==> src/rtl/cube_pkg.sv <==
// Shared types and helpers for the LED cube animation generator.
// Holds cube geometry, the animation mode and FSM state enums, and the BOX edge test.
package cube_pkg;

  localparam int LAYER_W = 64;
  localparam int CUBE_N  = 8;

  typedef enum logic [1:0] {
    MODE_SWEEP_Z = 2'd0,
    MODE_SWEEP_X = 2'd1,
    MODE_BOX     = 2'd2,
    MODE_RAIN    = 2'd3
  } cube_mode_e;

  typedef enum logic [1:0] {
    IDLE   = 2'd0,
    RENDER = 2'd1,
    PEND   = 2'd2
  } cube_state_e;

  // A voxel lies on the box wireframe when it is inside [lo, hi] on every axis
  // and sits on a face in at least two of them.
  function automatic logic box_bit(input logic [2:0] x, input logic [2:0] y,
                                   input logic [2:0] z, input logic [1:0] step);
    logic [2:0] lo;
    logic [2:0] hi;
    logic       in_x;
    logic       in_y;
    logic       in_z;
    logic [1:0] edges;
    lo    = 3'd3 - {1'b0, step};
    hi    = 3'd4 + {1'b0, step};
    in_x  = (x >= lo) && (x <= hi);
    in_y  = (y >= lo) && (y <= hi);
    in_z  = (z >= lo) && (z <= hi);
    edges = 2'((x == lo) || (x == hi)) + 2'((y == lo) || (y == hi)) + 2'((z == lo) || (z == hi));
    return in_x && in_y && in_z && (edges >= 2'd2);
  endfunction

endpackage

==> src/rtl/cube_lfsr16.sv <==
// 16-bit Fibonacci LFSR (taps 16,14,13,11) used as the raindrop position source.
// Only present when CUBE_ANIM_RAIN_EN is defined.
`ifdef CUBE_ANIM_RAIN_EN
module cube_lfsr16 (
  input  logic        clk,
  input  logic        rst,
  input  logic        en,
  input  logic [15:0] seed,
  output logic [15:0] q
);

  logic [15:0] q_reg;
  logic        fb;

  assign fb = q_reg[0] ^ q_reg[2] ^ q_reg[3] ^ q_reg[5];

  always_ff @(posedge clk) begin
    if (rst) begin
      q_reg <= seed;
    end else if (en) begin
      q_reg <= {fb, q_reg[15:1]};
    end
  end

  assign q = q_reg;

endmodule
`endif

==> src/rtl/cube_anim_gen.sv <==
// Renders 8x8x8 cube animation frames into a back buffer and presents them on the scanner's frame_ack.
// Define CUBE_ANIM_RAIN_EN for the LFSR-driven RAIN mode; otherwise mode 3 is an all-ones lamp test.
module cube_anim_gen
  import cube_pkg::*;
#(
  parameter int          TICK_DIV = 25_000_000,
  parameter logic [15:0] SEED     = 16'hACE1
) (
  input  logic        clk,
  input  logic        rst,
  input  logic [1:0]  mode,
  input  logic        pause,
  input  logic        next_pulse,
  input  logic        frame_ack,
  output logic [63:0] layer_1,
  output logic [63:0] layer_2,
  output logic [63:0] layer_3,
  output logic [63:0] layer_4,
  output logic [63:0] layer_5,
  output logic [63:0] layer_6,
  output logic [63:0] layer_7,
  output logic [63:0] layer_8,
  output logic        frame_valid,
  output logic        overrun
);

  localparam int               CNT_W     = $clog2(TICK_DIV);
  localparam logic [CNT_W-1:0] TICK_LAST = CNT_W'(TICK_DIV - 1);

  cube_state_e        state_reg;
  cube_state_e        state_next;
  cube_mode_e         mode_in;
  cube_mode_e         cur_mode_reg;
  cube_mode_e         last_mode_reg;
  logic [CNT_W-1:0]   cnt_reg;
  logic [2:0]         z_reg;
  logic [2:0]         step_reg;
  logic [2:0]         step_next;
  logic               frame_valid_reg;
  logic               overrun_reg;
  logic               tick;
  logic               req;
  logic               start;
  logic               last_layer;
  logic               present;
  logic               drop;
  logic [7:0]         sweep_row;
  logic [LAYER_W-1:0] box_word;
  logic [LAYER_W-1:0] render_word;
  logic [LAYER_W-1:0] back_reg  [CUBE_N];
  logic [LAYER_W-1:0] front_reg [CUBE_N];

  assign mode_in = cube_mode_e'(mode);
  assign tick    = (cnt_reg == TICK_LAST) & ~pause;
  assign req     = tick | next_pulse;

`ifdef CUBE_ANIM_RAIN_EN
  logic [15:0] lfsr_q;
  logic [9:0]  unused_lfsr_hi;

  cube_lfsr16 u_lfsr (
    .clk  (clk),
    .rst  (rst),
    .en   (last_layer),
    .seed (SEED),
    .q    (lfsr_q)
  );

  assign unused_lfsr_hi = lfsr_q[15:6];
`else
  logic [15:0] unused_seed;
  assign unused_seed = SEED;
`endif

  always_comb begin
    state_next = state_reg;
    start      = 1'b0;
    last_layer = 1'b0;
    present    = 1'b0;
    drop       = 1'b0;
    case (state_reg)
      IDLE: begin
        if (req) begin
          start      = 1'b1;
          state_next = RENDER;
        end
      end
      RENDER: begin
        drop = req;
        if (z_reg == 3'd7) begin
          last_layer = 1'b1;
          state_next = PEND;
        end
      end
      PEND: begin
        drop = req;
        if (frame_ack) begin
          present    = 1'b1;
          state_next = IDLE;
        end
      end
      default: state_next = IDLE;
    endcase
  end

  // BOX cycles through four sizes; every other mode sweeps all eight positions.
  assign step_next = (cur_mode_reg == MODE_BOX) ? {1'b0, step_reg[1:0] + 2'd1} : step_reg + 3'd1;
  assign sweep_row = 8'd1 << step_reg;

  genvar gi;
  generate
    for (gi = 0; gi < LAYER_W; gi++) begin : g_box
      assign box_word[gi] = box_bit(3'(gi % CUBE_N), 3'(gi / CUBE_N), z_reg, step_reg[1:0]);
    end
  endgenerate

  always_comb begin
    render_word = '0;
    case (cur_mode_reg)
      MODE_SWEEP_Z: render_word = {LAYER_W{z_reg == step_reg}};
      MODE_SWEEP_X: render_word = {CUBE_N{sweep_row}};
      MODE_BOX:     render_word = box_word;
      MODE_RAIN: begin
`ifdef CUBE_ANIM_RAIN_EN
        // Drops fall one layer per frame; a fresh drop enters at the top.
        render_word = (z_reg == 3'd7) ? (LAYER_W'(1) << lfsr_q[5:0]) : front_reg[z_reg + 3'd1];
`else
        render_word = '1;
`endif
      end
      default: render_word = '0;
    endcase
  end

  always_ff @(posedge clk) begin
    if (rst) begin
      state_reg       <= IDLE;
      cnt_reg         <= '0;
      z_reg           <= '0;
      step_reg        <= '0;
      cur_mode_reg    <= MODE_SWEEP_Z;
      last_mode_reg   <= MODE_SWEEP_Z;
      frame_valid_reg <= 1'b0;
      overrun_reg     <= 1'b0;
      for (int k = 0; k < CUBE_N; k++) begin
        front_reg[k] <= '0;
      end
    end else begin
      state_reg <= state_next;
      cnt_reg   <= (cnt_reg == TICK_LAST) ? '0 : cnt_reg + CNT_W'(1);
      if (start) begin
        cur_mode_reg  <= mode_in;
        last_mode_reg <= mode_in;
        z_reg         <= '0;
        if (mode_in != last_mode_reg) begin
          step_reg <= '0;
        end
      end
      if (state_reg == RENDER) begin
        z_reg <= z_reg + 3'd1;
      end
      if (last_layer) begin
        step_reg        <= step_next;
        frame_valid_reg <= 1'b1;
      end
      if (present) begin
        for (int k = 0; k < CUBE_N; k++) begin
          front_reg[k] <= back_reg[k];
        end
        frame_valid_reg <= 1'b0;
      end
      if (drop) begin
        overrun_reg <= 1'b1;
      end
    end
  end

  always_ff @(posedge clk) begin
    if (state_reg == RENDER) begin
      back_reg[z_reg] <= render_word;
    end
  end

  assign layer_1     = front_reg[0];
  assign layer_2     = front_reg[1];
  assign layer_3     = front_reg[2];
  assign layer_4     = front_reg[3];
  assign layer_5     = front_reg[4];
  assign layer_6     = front_reg[5];
  assign layer_7     = front_reg[6];
  assign layer_8     = front_reg[7];
  assign frame_valid = frame_valid_reg;
  assign overrun     = overrun_reg;

endmodule
==> config.mk <==
export PLATFORM = ihp-sg13g2
export DESIGN_NAME = cube_anim_gen
export DESIGN_NICKNAME = d
export VERILOG_FILES = /design/src/rtl/cube_pkg.sv /design/src/rtl/cube_lfsr16.sv /design/src/rtl/cube_anim_gen.sv
export SDC_FILE = /design/constraint.sdc
export NUM_CORES = 1
export LEC_CHECK = 0
export ABC_AREA = 1
export BUFFER_PORTS_ARGS = -buffer_cell sg13g2_buf_2
export CAP_MARGIN = 20
export CORE_MARGIN = 25
export CORE_UTILIZATION = 45
export CTS_CLUSTER_DIAMETER = 150
export CTS_CLUSTER_SIZE = 7
export DETAILED_ROUTE_END_ITERATION = 6
export MAX_ROUTING_LAYER = Metal4
export PLACE_DENSITY = 0.73
export SLEW_MARGIN = 15
export SYNTH_ARGS = -nofsm -noshare
export SYNTH_HDL_FRONTEND = slang
export SYNTH_HIERARCHICAL = 1
export SYNTH_SLANG_ARGS = --single-unit
export TNS_END_PERCENT = 1
==> constraint.sdc <==
create_clock -name clk -period 1.8 [get_ports clk]
set_input_delay 0.18 -clock clk [delete_from_list [all_inputs] [get_ports clk]]
set_output_delay 0.18 -clock clk [all_outputs]
set_load 0.01 [all_outputs]
==> summary.txt, run 1 <==
Detailed routing
  • Post-route ant nets: 0
  • Drt wl/cell: 26.86 µm
  • Pre-antenna DRT Iters: 5
  • Vias: 14570
  • Detailed Route WL: between 70000 and 80000 µm
  • # DRC: 0
  • Number of DRC markers in iteration 0: 671
  • Vias per cell: about 5

Synthesis
  • Synth top area share: 62.91%
  • Count of different cell masters after synthesis: 24
  • Mapped Area: about 35000 µm²
  • Syn avg cell area: between 15 and 20 µm²
  • #FFs+latches synth: 453
  • YS warnings: 3
  • Synth top area cells: dfrbpq_1 63%, o21ai_1 9.3%, buf_1 8.0%
  • Cells after Synth: 2123
  • Post-synth top area cell: dfrbpq_1
  • Sequential area share after synthesis: between 60% and 70%

Clocking
  • Max H-tree Level: 4
  • Clock Latency Late Sink: 0.32 ns
  • CTS tree: done
  • CTS Buf Count: between 80 and 90
  • CTS clk-pin slew, worst paths: approximately 0.020 ns
  • CTS max path bufs: 3
  • Clk sinks: about 450
  • Root buf cell: buf_16

Die
  • Die Width: approximately 330 µm
  • Initial Utilization: 45.76%
  • Tapcells: 0
  • Io pins: ~520
  • Core area: 77090 µm²
  • Full die area: 108900 µm²
  • Die Y: roughly 330 µm
  • Rows: between 70 and 80

Hold path
  • Hold crit path type: input pin to flip-flop
  • Worst hold stages: 3

Worst setup path
  • Worst path top cell family by delay: simple AND/OR/NAND/NOR gates
  • Required @ worst endpoint: between 1.5 and 2 ns
  • Critical path arrival: slightly above 2 ns
  • Startpoint Class: flip-flop
  • Worst R2R Path Depth: 12
  • WP depth: 12
  • CP most frequent cell: nor3_2
  • Largest fanout on the critical path: 5
  • CP Class: flip-flop to flip-flop
  • CP max stage delay: 0.21 ns
  • Slowest CP cell: nand4_1
  • Worst-path cell chain: nand2_2 -> nor3_2 -> nand4_1 -> nor3_2 -> nand3_1 -> nor3_2 -> nand3_1 -> nor3_2 -> buf_2 -> nand2_2 -> nand2_2 -> nor2b_2
  • Worst Path Buf+Inv: 1
  • Crit end category: flip-flop

Job
  • Max-capacitance violation count: 0

Global routing
  • Metal2 Use GR: a little under a quarter
  • Metal4 GRT Util: less than 1%
  • Largest net degree at the start of global routing: 17
  • Global-route wire length before repair: about 120000 µm
  • Vias in the first global route: 15310
  • Total gr overflow: 0
  • GR peak layer: Metal2
  • Grt Metal3 use: 14.40%
  • Initial antenna violation count: 0
  • GRT Resource Usage Total: 12.80%

STA
  • Setup TNS: -0.2046 ns
  • Final worst slack: -0.06914 ns
  • Max-Slew Margin vs Limit: between 80% and 90%
  • Hold Vio Cnt, Final: 0
  • # setup viols final: 6
  • RSZ-0062 raised after global routing: yes
  • Slew Limit Fails: 0
  • Tightest Pin Transition: roughly 0.46 ns
  • Final hold slack: 0.07485 ns
  • Max-fanout violation count: 1
  • Clk_skew: approximately 0.0055 ns
  • Period utilization: 103.8%
  • F_max: ~540 MHz
  • Min Tclk post-route: about 1.9 ns

Pwr
  • Cell Pwr Density: 577.8 nW/µm²
  • Logic pwr share: about 3.4%
  • Sw frac: between 10% and 20%
  • Sw power: roughly 4.2 mW
  • Internal power: 22.62 mW
  • Clock network fraction of total power: roughly 42%
  • Sequential power share: a little under three fifths
  • Static leakage: 2262 nW
  • VDD IR max: 10.14 mV

Final layout
  • Nets: about 3000
  • Final instance area: 46330 µm²
  • Finished Core Util: 60.10%
  • # diodes: 0
  • Area Growth Syn to Fin: 31.35%
  • Share of cells above drive strength 1: approximately 23%

Placed design
  • HPWL after detailed placement: about 64000 µm
  • Post-DP Area: approximately 42000 µm²
  • Dpl ws: around 0.0043 ns
  • Placer congestion estimate: between 0.7 and 0.8
  • PortBufs: 520

Status
  • Failing checks: fanout limit, setup timing
  • Status: complete, but fails checks
-- metal layers --
| metal | up-vias | routed length (µm) |
|---|---|---|
| Metal1 | 7867 | - |
| Metal2 | 6468 | 44050 |
| Metal3 | 232 | 34280 |
| Metal4 | 0 | 1495 |
| Metal5 | - | 0 |
-- cells in the mapped netlist (all sizes together) --
cell type	instances
nand2	325
nand4	2
xor2	3
inv	389
a21o	3
nor2b	6
nor3	29
and2	2
and3	1
o21ai	363
nand3	8
nand3b	2
nor4	3
dfrbpq	453
tiehi	1
xnor2	2
buf	391
a21oi	27
nor2	41
nand2b	4
mux2	68
-- worst register-to-register path, stage delays in order, from the launching register on --
cell	delay, ns
dfrbpq_2	0.19
nand2_2	0.07
nor3_2	0.14
nand4_1	0.21
nor3_2	0.17
nand3_1	0.17
nor3_2	0.12
nand3_1	0.19
nor3_2	0.14
buf_2	0.13
nand2_2	0.07
nand2_2	0.04
nor2b_2	0.10
-- metrics by stage --
| step | power (mW) | instances |
|---|---|---|
| 6_report | 26.77 | 2972 |
| 5_1_grt | 27.42 | 2972 |
| 4_1_cts | 26.84 | 2961 |
| 3_5_place_dp | 15.73 | 2862 |
| 3_3_place_gp | 15.68 | 2860 |
| 2_1_floorplan | 15.31 | 2575 |
-- layout by cell type (no fill, tap or decap) --
master         count
o21ai_1          363
inv_2              1
inv_1            389
nand3_1            8
nor4_1             2
nand4_1            2
nor2b_2            1
nor3_2             4
nor4_2             1
buf_8              9
buf_1            136
tiehi            453
a21oi_2            1
and2_1             2
xor2_1             3
nand2b_1           4
dlygate4sd3_1      1
mux2_1            68
nand2_2           11
nor2b_1            5
a21o_1             3
buf_16            97
a21oi_1           26
dfrbpq_2           1
nor2_2             1
nor2_1            40
xnor2_1            2
and3_1             1
nand2_1          314
buf_4              1
dfrbpq_1         452
nor3_1            25
nand3b_1           2
buf_2            543
-- power groups by stage --
stage               Clock [mW]  Sequential, mW  Combinational [mW]
finish                    11.1            14.7               0.904
global route              11.6            14.8                1.03
CTS                       11.2            14.8               0.887
detailed placement           0            14.9               0.872
global placement             0            14.8               0.844
floorplan                    0            14.7               0.584
-- worst paths after layout --
check / to / from / slack, ns
max reg2reg: cnt_reg[24] / cnt_reg[0] / -0.07
min reg2reg: cnt_reg[0] / cnt_reg[0] / 0.27
max: cnt_reg[24] / cnt_reg[0] / -0.07
min: state_reg[1] / frame_ack / 0.07
-- final cells by class --
cell class                      instances  area (µm²)
Clock buffer                           97        4400
Clock inverter                          1       7.258
Fill cell                            3836       30760
Inverter                              389        2117
Multi-Input combinational cell        889        8168
Sequential cell                       453       22190
Tie cell                              453        3288
Timing Repair Buffer                  690        6156
-- logic make-up (layout without fill, tap and decap cells) --
family / after synthesis / in the layout / synth area share [%]
other: 1 / 453 / 0.02058
and+or+nand+nor: 423 / 423 / 9.176
buffers and inverters: 780 / 1177 / 14.05
AOI/OAI and AO/OA: 393 / 393 / 10.14
muxes: 68 / 68 / 3.498
DFF: 453 / 453 / 62.91
xor gates and xnor gates: 5 / 5 / 0.2058
-- repair_timing --
action                                 CTS  global route
setup buffers                            0            11
setup endpoints to repair                2           136
endpoints found under the hold margin    1             0
hold buffers                             1             0
resized for setup                        0            14
pin swaps                                0            11
No activity file was read; power rests on OpenSTA's default activity.
==> run 2, diff against run 1 <==
GPL_TIMING_DRIVEN = 0   (was not set)
==> summary.txt, run 2 (synthesis gave the netlist of run 1 again) <==
Die
  • Initial Utilization: 45.76% (unchanged)
  • Die Width: 330.0 µm (unchanged)
  • Rows: 73 (unchanged)
  • Io pins: 521 (unchanged)
  • Die Y: 330.0 µm (unchanged)
  • Tapcells: 0 (unchanged)
  • Core area: 77090 µm² (unchanged)
  • Full die area: 108900 µm² (unchanged)

Detailed routing
  • DR WL Metal3: 38370 µm (+12%)
  • Detailed-routing wirelength on Metal2: 49680 µm (+13%)
  • Metal4 Wirelength: 3037 µm (+100%)
  • Drt wl/cell: 27.64 µm (+2.9%)
  • Detailed Route WL: 91090 µm (+14%)
  • Vias: 16180 (+11%)
  • Number of DRC markers in iteration 0: 786 (+17%)
  • Pre-antenna DRT Iters: 5 (unchanged)
  • Post-route ant nets: 0 (unchanged)
  • # DRC: 0 (unchanged)
  • Vias per cell: 4.907 (+0.12%)

Final layout
  • Area Growth Syn to Fin: 38.29%
  • Finished Core Util: 63.28% (+3.2 points)
  • Most common cell after layout, fill and taps aside: buf_2
  • Post-route insts no fill: 3296 (+11%)
  • Share of cells above drive strength 1: 21.12% (-1.5 points)
  • Final instance area: 48780 µm² (+5.3%)
  • # diodes: 0 (unchanged)
  • Nets: 3289 (+11%)
  • Most frequent cells in the layout: 540 x buf_2, 457 x buf_1, 453 x tiehi
  • Fillers: 3805 (-0.81%)

Pwr
  • Total power: 26.89 mW (+0.45%)
  • Cell Pwr Density: 551.3 nW/µm² (-4.6%)
  • Static leakage: 2114 nW (-6.5%)
  • VDD IR max: 10.48 mV (+3.3%)

Clocking
  • Hold_buf cts: 0 (-1)
  • Clk sinks: 453 (unchanged)
  • CTS max path bufs: 3 (unchanged)
  • Clock Latency Late Sink: 0.33 ns (about the same)
  • Max H-tree Level: 4 (unchanged)
  • Root buf cell: buf_16
  • CTS tree: done
  • CTS clk-pin slew, worst paths: 0.02 ns (about the same)
  • CTS Buf Count: 82 (unchanged)

Placed design
  • Placer congestion estimate: 0.7679 (-0.65%)
  • Post-DP Area: 43820 µm² (+4.9%)
  • PortBufs: 520 (unchanged)
  • HPWL after detailed placement: 71600 µm (+11%)
  • Placed Cells: 3170 (+11%)

STA
  • F_max: 525.6 MHz (-1.8%)
  • Period utilization: 105.7% (+1.9 points)
  • Clk_skew: 0.01636 ns (+0.01089 ns)
  • RSZ-0062 raised after global routing: yes
  • Max-Slew Margin vs Limit: 84.18% (+2.5 points)
  • Slew Limit Fails: 0 (unchanged)
  • Setup TNS: -0.3643 ns (-0.1597 ns)
  • Final worst slack: -0.1028 ns (-0.03361 ns)
  • Max-fanout violation count: 1 (unchanged)
  • Tightest Pin Transition: 0.3966 ns (-0.06240 ns)
  • Min Tclk post-route: 1.903 ns (+0.03361 ns)
  • Hold Vio Cnt, Final: 0 (unchanged)
  • # setup viols final: 6 (unchanged)

Global routing
  • Global-route wire length before repair: 130600 µm (+12%)
  • Total gr overflow: 0 (unchanged)
  • GRT Resource Usage Total: 14.63% (+1.8 points)
  • Vias in the first global route: 16540 (+8.0%)
  • Largest net degree at the start of global routing: 17 (unchanged)
  • Initial antenna violation count: 0 (unchanged)

Worst setup path
  • WP depth: 13 (+1)
  • CP Class: flip-flop to flip-flop
  • Worst path top cell family by delay: simple AND/OR/NAND/NOR gates
  • Crit end category: flip-flop
  • Largest fanout on the critical path: 4 (-1)
  • Critical path arrival: 2.08 ns (+0.02 ns)
  • Startpoint Class: flip-flop
  • CP max stage delay: 0.19 ns (-0.02 ns)
  • Worst R2R Path Depth: 13 (+1)
  • Slowest CP cell: dfrbpq_2
  • CP most frequent cell: nor3_2
  • Required @ worst endpoint: 1.98 ns (about the same)
  • Worst Path Buf+Inv: 2 (+1)
  • Worst-path cell chain: nand2_2 -> nor3_2 -> nand4_1 -> buf_2 -> nor3_2 -> nand3_1 -> nor3_2 -> nand3_1 -> buf_1 -> nor2_2 -> and2_1 -> nor2_1 -> nor3_1

Job
  • Max-capacitance violation count: 0 (unchanged)

Hold path
  • Worst hold stages: 3 (unchanged)
  • Hold crit path type: input pin to flip-flop

Status
  • Status: complete, but fails checks
  • Failing checks: fanout limit, setup timing
==> run 2: cell types whose count changed in the layout (fill, tap and decap cells not counted), moves of 3 or more <==
cell and delta:
buf_1 +321, nand2_1 -11, nand2_2 +11, buf_4 +10, nor3_1 -5, nor3_2 +5
buf_2 -3, buf_8 -3
==> run 2: area by class of cell <==
| class | count | area [µm²] | area share (%) |
|---|---|---|---|
| sequential | 453 | 22200 | 45.51 |
| multi-input combinational | 889 | 8252 | 16.92 |
| timing repair buffer | 623 | 5659 | 11.60 |
| clock buffer | 97 | 4400 | 9.020 |
| tie | 453 | 3288 | 6.740 |
| buffer | 391 | 2858 | 5.858 |
| inverter | 389 | 2119 | 4.344 |
| clock inverter | 1 | 7.258 | 0.01488 |
==> run 2: repair_timing <==
action | CTS | global route
setup endpoints to repair | 260 | 269
pin swaps | 1 | 12
resized for setup | 32 | 45
endpoints found under the hold margin | 0 | 0
setup buffers | 3 | 25
==> run 2: power by group <==
group / switching, mW / internal [mW] / total [mW]
registers: 0.214 / 14.5 / 14.7
logic: 0.683 / 0.338 / 1.02
clock network: 3.36 / 7.81 / 11.2
total: 4.26 / 22.6 / 26.9
==> run 2: worst paths after layout <==
| path | from | to | slack (ns) |
|---|---|---|---|
| setup / recovery | cnt_reg[0] | cnt_reg[19] | -0.10 |
| hold / removal | frame_ack | state_reg[1] | 0.08 |
| setup reg to reg | cnt_reg[0] | cnt_reg[19] | -0.10 |
| hold reg to reg | back_reg[6][46] | front_reg[0][430] | 0.28 |
==> run 2: per-stage QoR <==
| stage | worst slack, ns | hold slack [ns] |
|---|---|---|
| after floorplan | 0.2191 | 0.2579 |
| final | -0.1028 | 0.07732 |
| after global routing | -0.2109 | 0.03036 |
| after detailed placement | -0.7141 | 0.2750 |
| after CTS | -0.08973 | 0.03406 |
| after global placement | -0.1860 | 0.2686 |
==> run 2: worst min-delay path, cell delays in order <==
cell,delay [ns]
buf_2,0.06
nand2b_1,0.07
a21oi_1,0.05
==> run 2: routing by layer <==
metal | part of all wire (%) | up-vias | GRT usage, %
Metal2 | 55 | 7290 | 27.10
Metal5 | 0 | - | -
Metal4 | 3.3 | 0 | 0.3815
Metal3 | 42 | 380 | 16.05
Metal1 | - | 8505 | -
==> run 3, diff against run 2 <==
CORE_ASPECT_RATIO = 0.9   (was not set)
==> summary.txt, run 3 (synthesis gave the netlist of run 1 again) <==
Status
  • Status: complete, but fails checks
  • Failing checks: fanout limit, setup timing

Final layout
  • # diodes: 0 (unchanged)
  • Area Growth Syn to Fin: 38.26% (about the same)
  • Share of cells above drive strength 1: 21.33% (+0.21 points)
  • Nets: 3289 (unchanged)
  • Post-route insts no fill: 3296 (unchanged)
  • Most common cell after layout, fill and taps aside: buf_2
  • Fillers: 3802 (-0.079%)
  • Most frequent cells in the layout: 552 x buf_2, 453 x tiehi, 451 x dfrbpq_1

Worst setup path
  • Worst path top cell family by delay: simple AND/OR/NAND/NOR gates
  • Critical path arrival: 2.08 ns (about the same)
  • Slowest CP cell: nand3_1
  • Crit end category: flip-flop
  • Largest fanout on the critical path: 4 (unchanged)
  • Worst Path Buf+Inv: 3 (+1)
  • CP most frequent cell: nor3_2
  • Worst-path cell chain: nand2_2 -> nor3_2 -> nand4_1 -> buf_2 -> nor3_2 -> nand3_1 -> nor3_2 -> nand3_1 -> nor3_2 -> buf_2 -> buf_1 -> o21ai_1 -> nor2_1
  • CP max stage delay: 0.19 ns (about the same)
  • Startpoint Class: flip-flop
  • Required @ worst endpoint: 1.99 ns (about the same)
  • CP Class: flip-flop to flip-flop

Detailed routing
  • Number of DRC markers in iteration 0: 790 (+0.51%)
  • DR WL Metal3: 39850 µm (+3.9%)
  • Detailed Route WL: 90450 µm (-0.70%)
  • Vias per cell: 4.835 (-1.5%)
  • # DRC: 0 (unchanged)
  • Metal4 Wirelength: 1690 µm (-44%)
  • Post-route ant nets: 0 (unchanged)
  • Vias: 15940 (-1.5%)
  • Drt wl/cell: 27.44 µm (-0.70%)
  • Pre-antenna DRT Iters: 5 (unchanged)
  • Detailed-routing wirelength on Metal2: 48910 µm (-1.6%)

Placed design
  • Placed Cells: 3170 (unchanged)
  • PortBufs: 520 (unchanged)
  • Placer congestion estimate: 0.7612 (-0.87%)
  • HPWL after detailed placement: 71670 µm (+0.11%)
  • Dpl ws: -0.5562 ns (+0.1579 ns)

STA
  • Clk_skew: 0.009029 ns (-0.007327 ns)
  • F_max: 527.0 MHz (+0.27%)
  • Max-Slew Margin vs Limit: 84.35% (+0.16 points)
  • RSZ-0062 raised after global routing: yes
  • Hold Vio Cnt, Final: 0 (unchanged)
  • Final hold slack: 0.09506 ns (+0.01773 ns)
  • Max-fanout violation count: 1 (unchanged)
  • Final worst slack: -0.09762 ns (+0.005131 ns)
  • Min Tclk post-route: 1.898 ns (-0.005132 ns)
  • # setup viols final: 5 (-1)
  • Tightest Pin Transition: 0.3925 ns (-0.004114 ns)
  • Slew Limit Fails: 0 (unchanged)
  • Period utilization: 105.4% (-0.29 points)

Pwr
  • VDD IR max: 32.77 mV (+210%)
  • Logic pwr share: 3.7% (about the same)
  • Sw frac: 15.73% (-0.10 points)
  • Static leakage: 2090 nW (-1.2%)
  • Cell Pwr Density: 550.8 nW/µm² (about the same)
  • Clock network fraction of total power: 41.6% (about the same)
  • Internal power: 22.63 mW (about the same)
  • Sequential power share: 54.7% (about the same)
  • Sw power: 4.226 mW (-0.74%)

Die
  • Tapcells: 0 (unchanged)
  • Io pins: 521 (unchanged)
  • Full die area: 108900 µm² (about the same)
  • Die Y: 315.6 µm (-4.4%)
  • Die Width: 345.1 µm (+4.6%)
  • Core area: 76740 µm² (-0.44%)
  • Rows: 69 (-5.5%)
  • Initial Utilization: 45.96% (+0.20 points)

Clocking
  • Clk sinks: 453 (unchanged)
  • CTS max path bufs: 3 (unchanged)
  • Hold_buf cts: 0 (unchanged)
  • CTS tree: done
  • Root buf cell: buf_16
  • CTS clk-pin slew, worst paths: 0.02 ns (about the same)
  • Max H-tree Level: 4 (unchanged)
  • CTS Buf Count: 82 (unchanged)
  • Clock Latency Late Sink: 0.32 ns (about the same)

Global routing
  • Total gr overflow: 0 (unchanged)
  • GRT Resource Usage Total: 14.43% (-0.20 points)
  • Largest net degree at the start of global routing: 17 (unchanged)
  • Initial antenna violation count: 0 (unchanged)
  • Metal4 GRT Util: 0.1133% (-0.27 points)
  • Global-route wire length before repair: 130000 µm (-0.48%)
  • Grt Metal3 use: 16.65% (+0.60 points)
  • Vias in the first global route: 16510 (-0.18%)
  • GR peak layer: Metal2
  • Metal2 Use GR: 25.96% (-1.1 points)

Hold path
  • Hold crit path type: input pin to flip-flop

Job
  • Max-capacitance violation count: 0 (unchanged)
run 3: path summary, 6_finish.rpt:
path | from | end | slack [ns] | depth (start not counted)
setup / recovery | cnt_reg[0] | cnt_reg[20] | -0.1 | 13
hold / removal | mode[1] | cur_mode_reg[1] | 0.1 | 3
setup reg to reg | cnt_reg[0] | cnt_reg[20] | -0.1 | 13
hold reg to reg | back_reg[2][50] | front_reg[0][178] | 0.28 | 2
run 3: what timing repair did:
item                                    4_1_cts  5_1_grt
setup buffers                                 4       24
resized for setup                            42       40
endpoints found under the setup margin      262      293
pin swaps                                     1       15
run 3: per-layer routing:
layer   vias to the layer above  share of wire [%]
Metal1                     8519                  -
Metal2                     7156                 54
Metal3                      260                 44
Metal4                        0                1.9
Metal5                        -                  0
run 3: cell type report:
| class | count | area (µm²) | share of cell area (%) |
|---|---|---|---|
| Buffer | 391 | 2859 | 5.863 |
| Clock buffer | 97 | 4400 | 9.022 |
| Clock inverter | 1 | 7.258 | 0.01488 |
| Inverter | 389 | 2117 | 4.342 |
| Multi-Input combinational cell | 889 | 8228 | 16.87 |
| Sequential cell | 453 | 22200 | 45.51 |
| Tie cell | 453 | 3288 | 6.741 |
| Timing Repair Buffer | 623 | 5675 | 11.64 |
run 3: power groups by stage:
stage | logic [mW] | registers [mW] | clock network [mW]
5_1_grt | 1.12 | 14.8 | 11.6
6_report | 0.995 | 14.7 | 11.2
2_1_floorplan | 0.584 | 14.7 | 0
3_3_place_gp | 0.851 | 14.8 | 0
3_5_place_dp | 0.898 | 14.8 | 0
4_1_cts | 0.932 | 14.7 | 11.2
run 3: metrics by stage:
step                      util [%]  cell area (µm²)  setup TNS (ns)  total power, mW
after floorplan                  -            38550               0            15.31
after global placement       56.38            43270          -9.197            15.64
after detailed placement     57.09            43820          -57.53            15.71
after CTS                    63.08            48410         -0.5914            26.85
after global routing         63.55            48770          -5.015            27.47
final                        63.55            48770         -0.2975            26.86
run 3: tightest hold or removal path: cells and delay by family:
family	cells	cell delay, ns
buffers and inverters	1	0.07
AOI/OAI and AO/OA	2	0.13
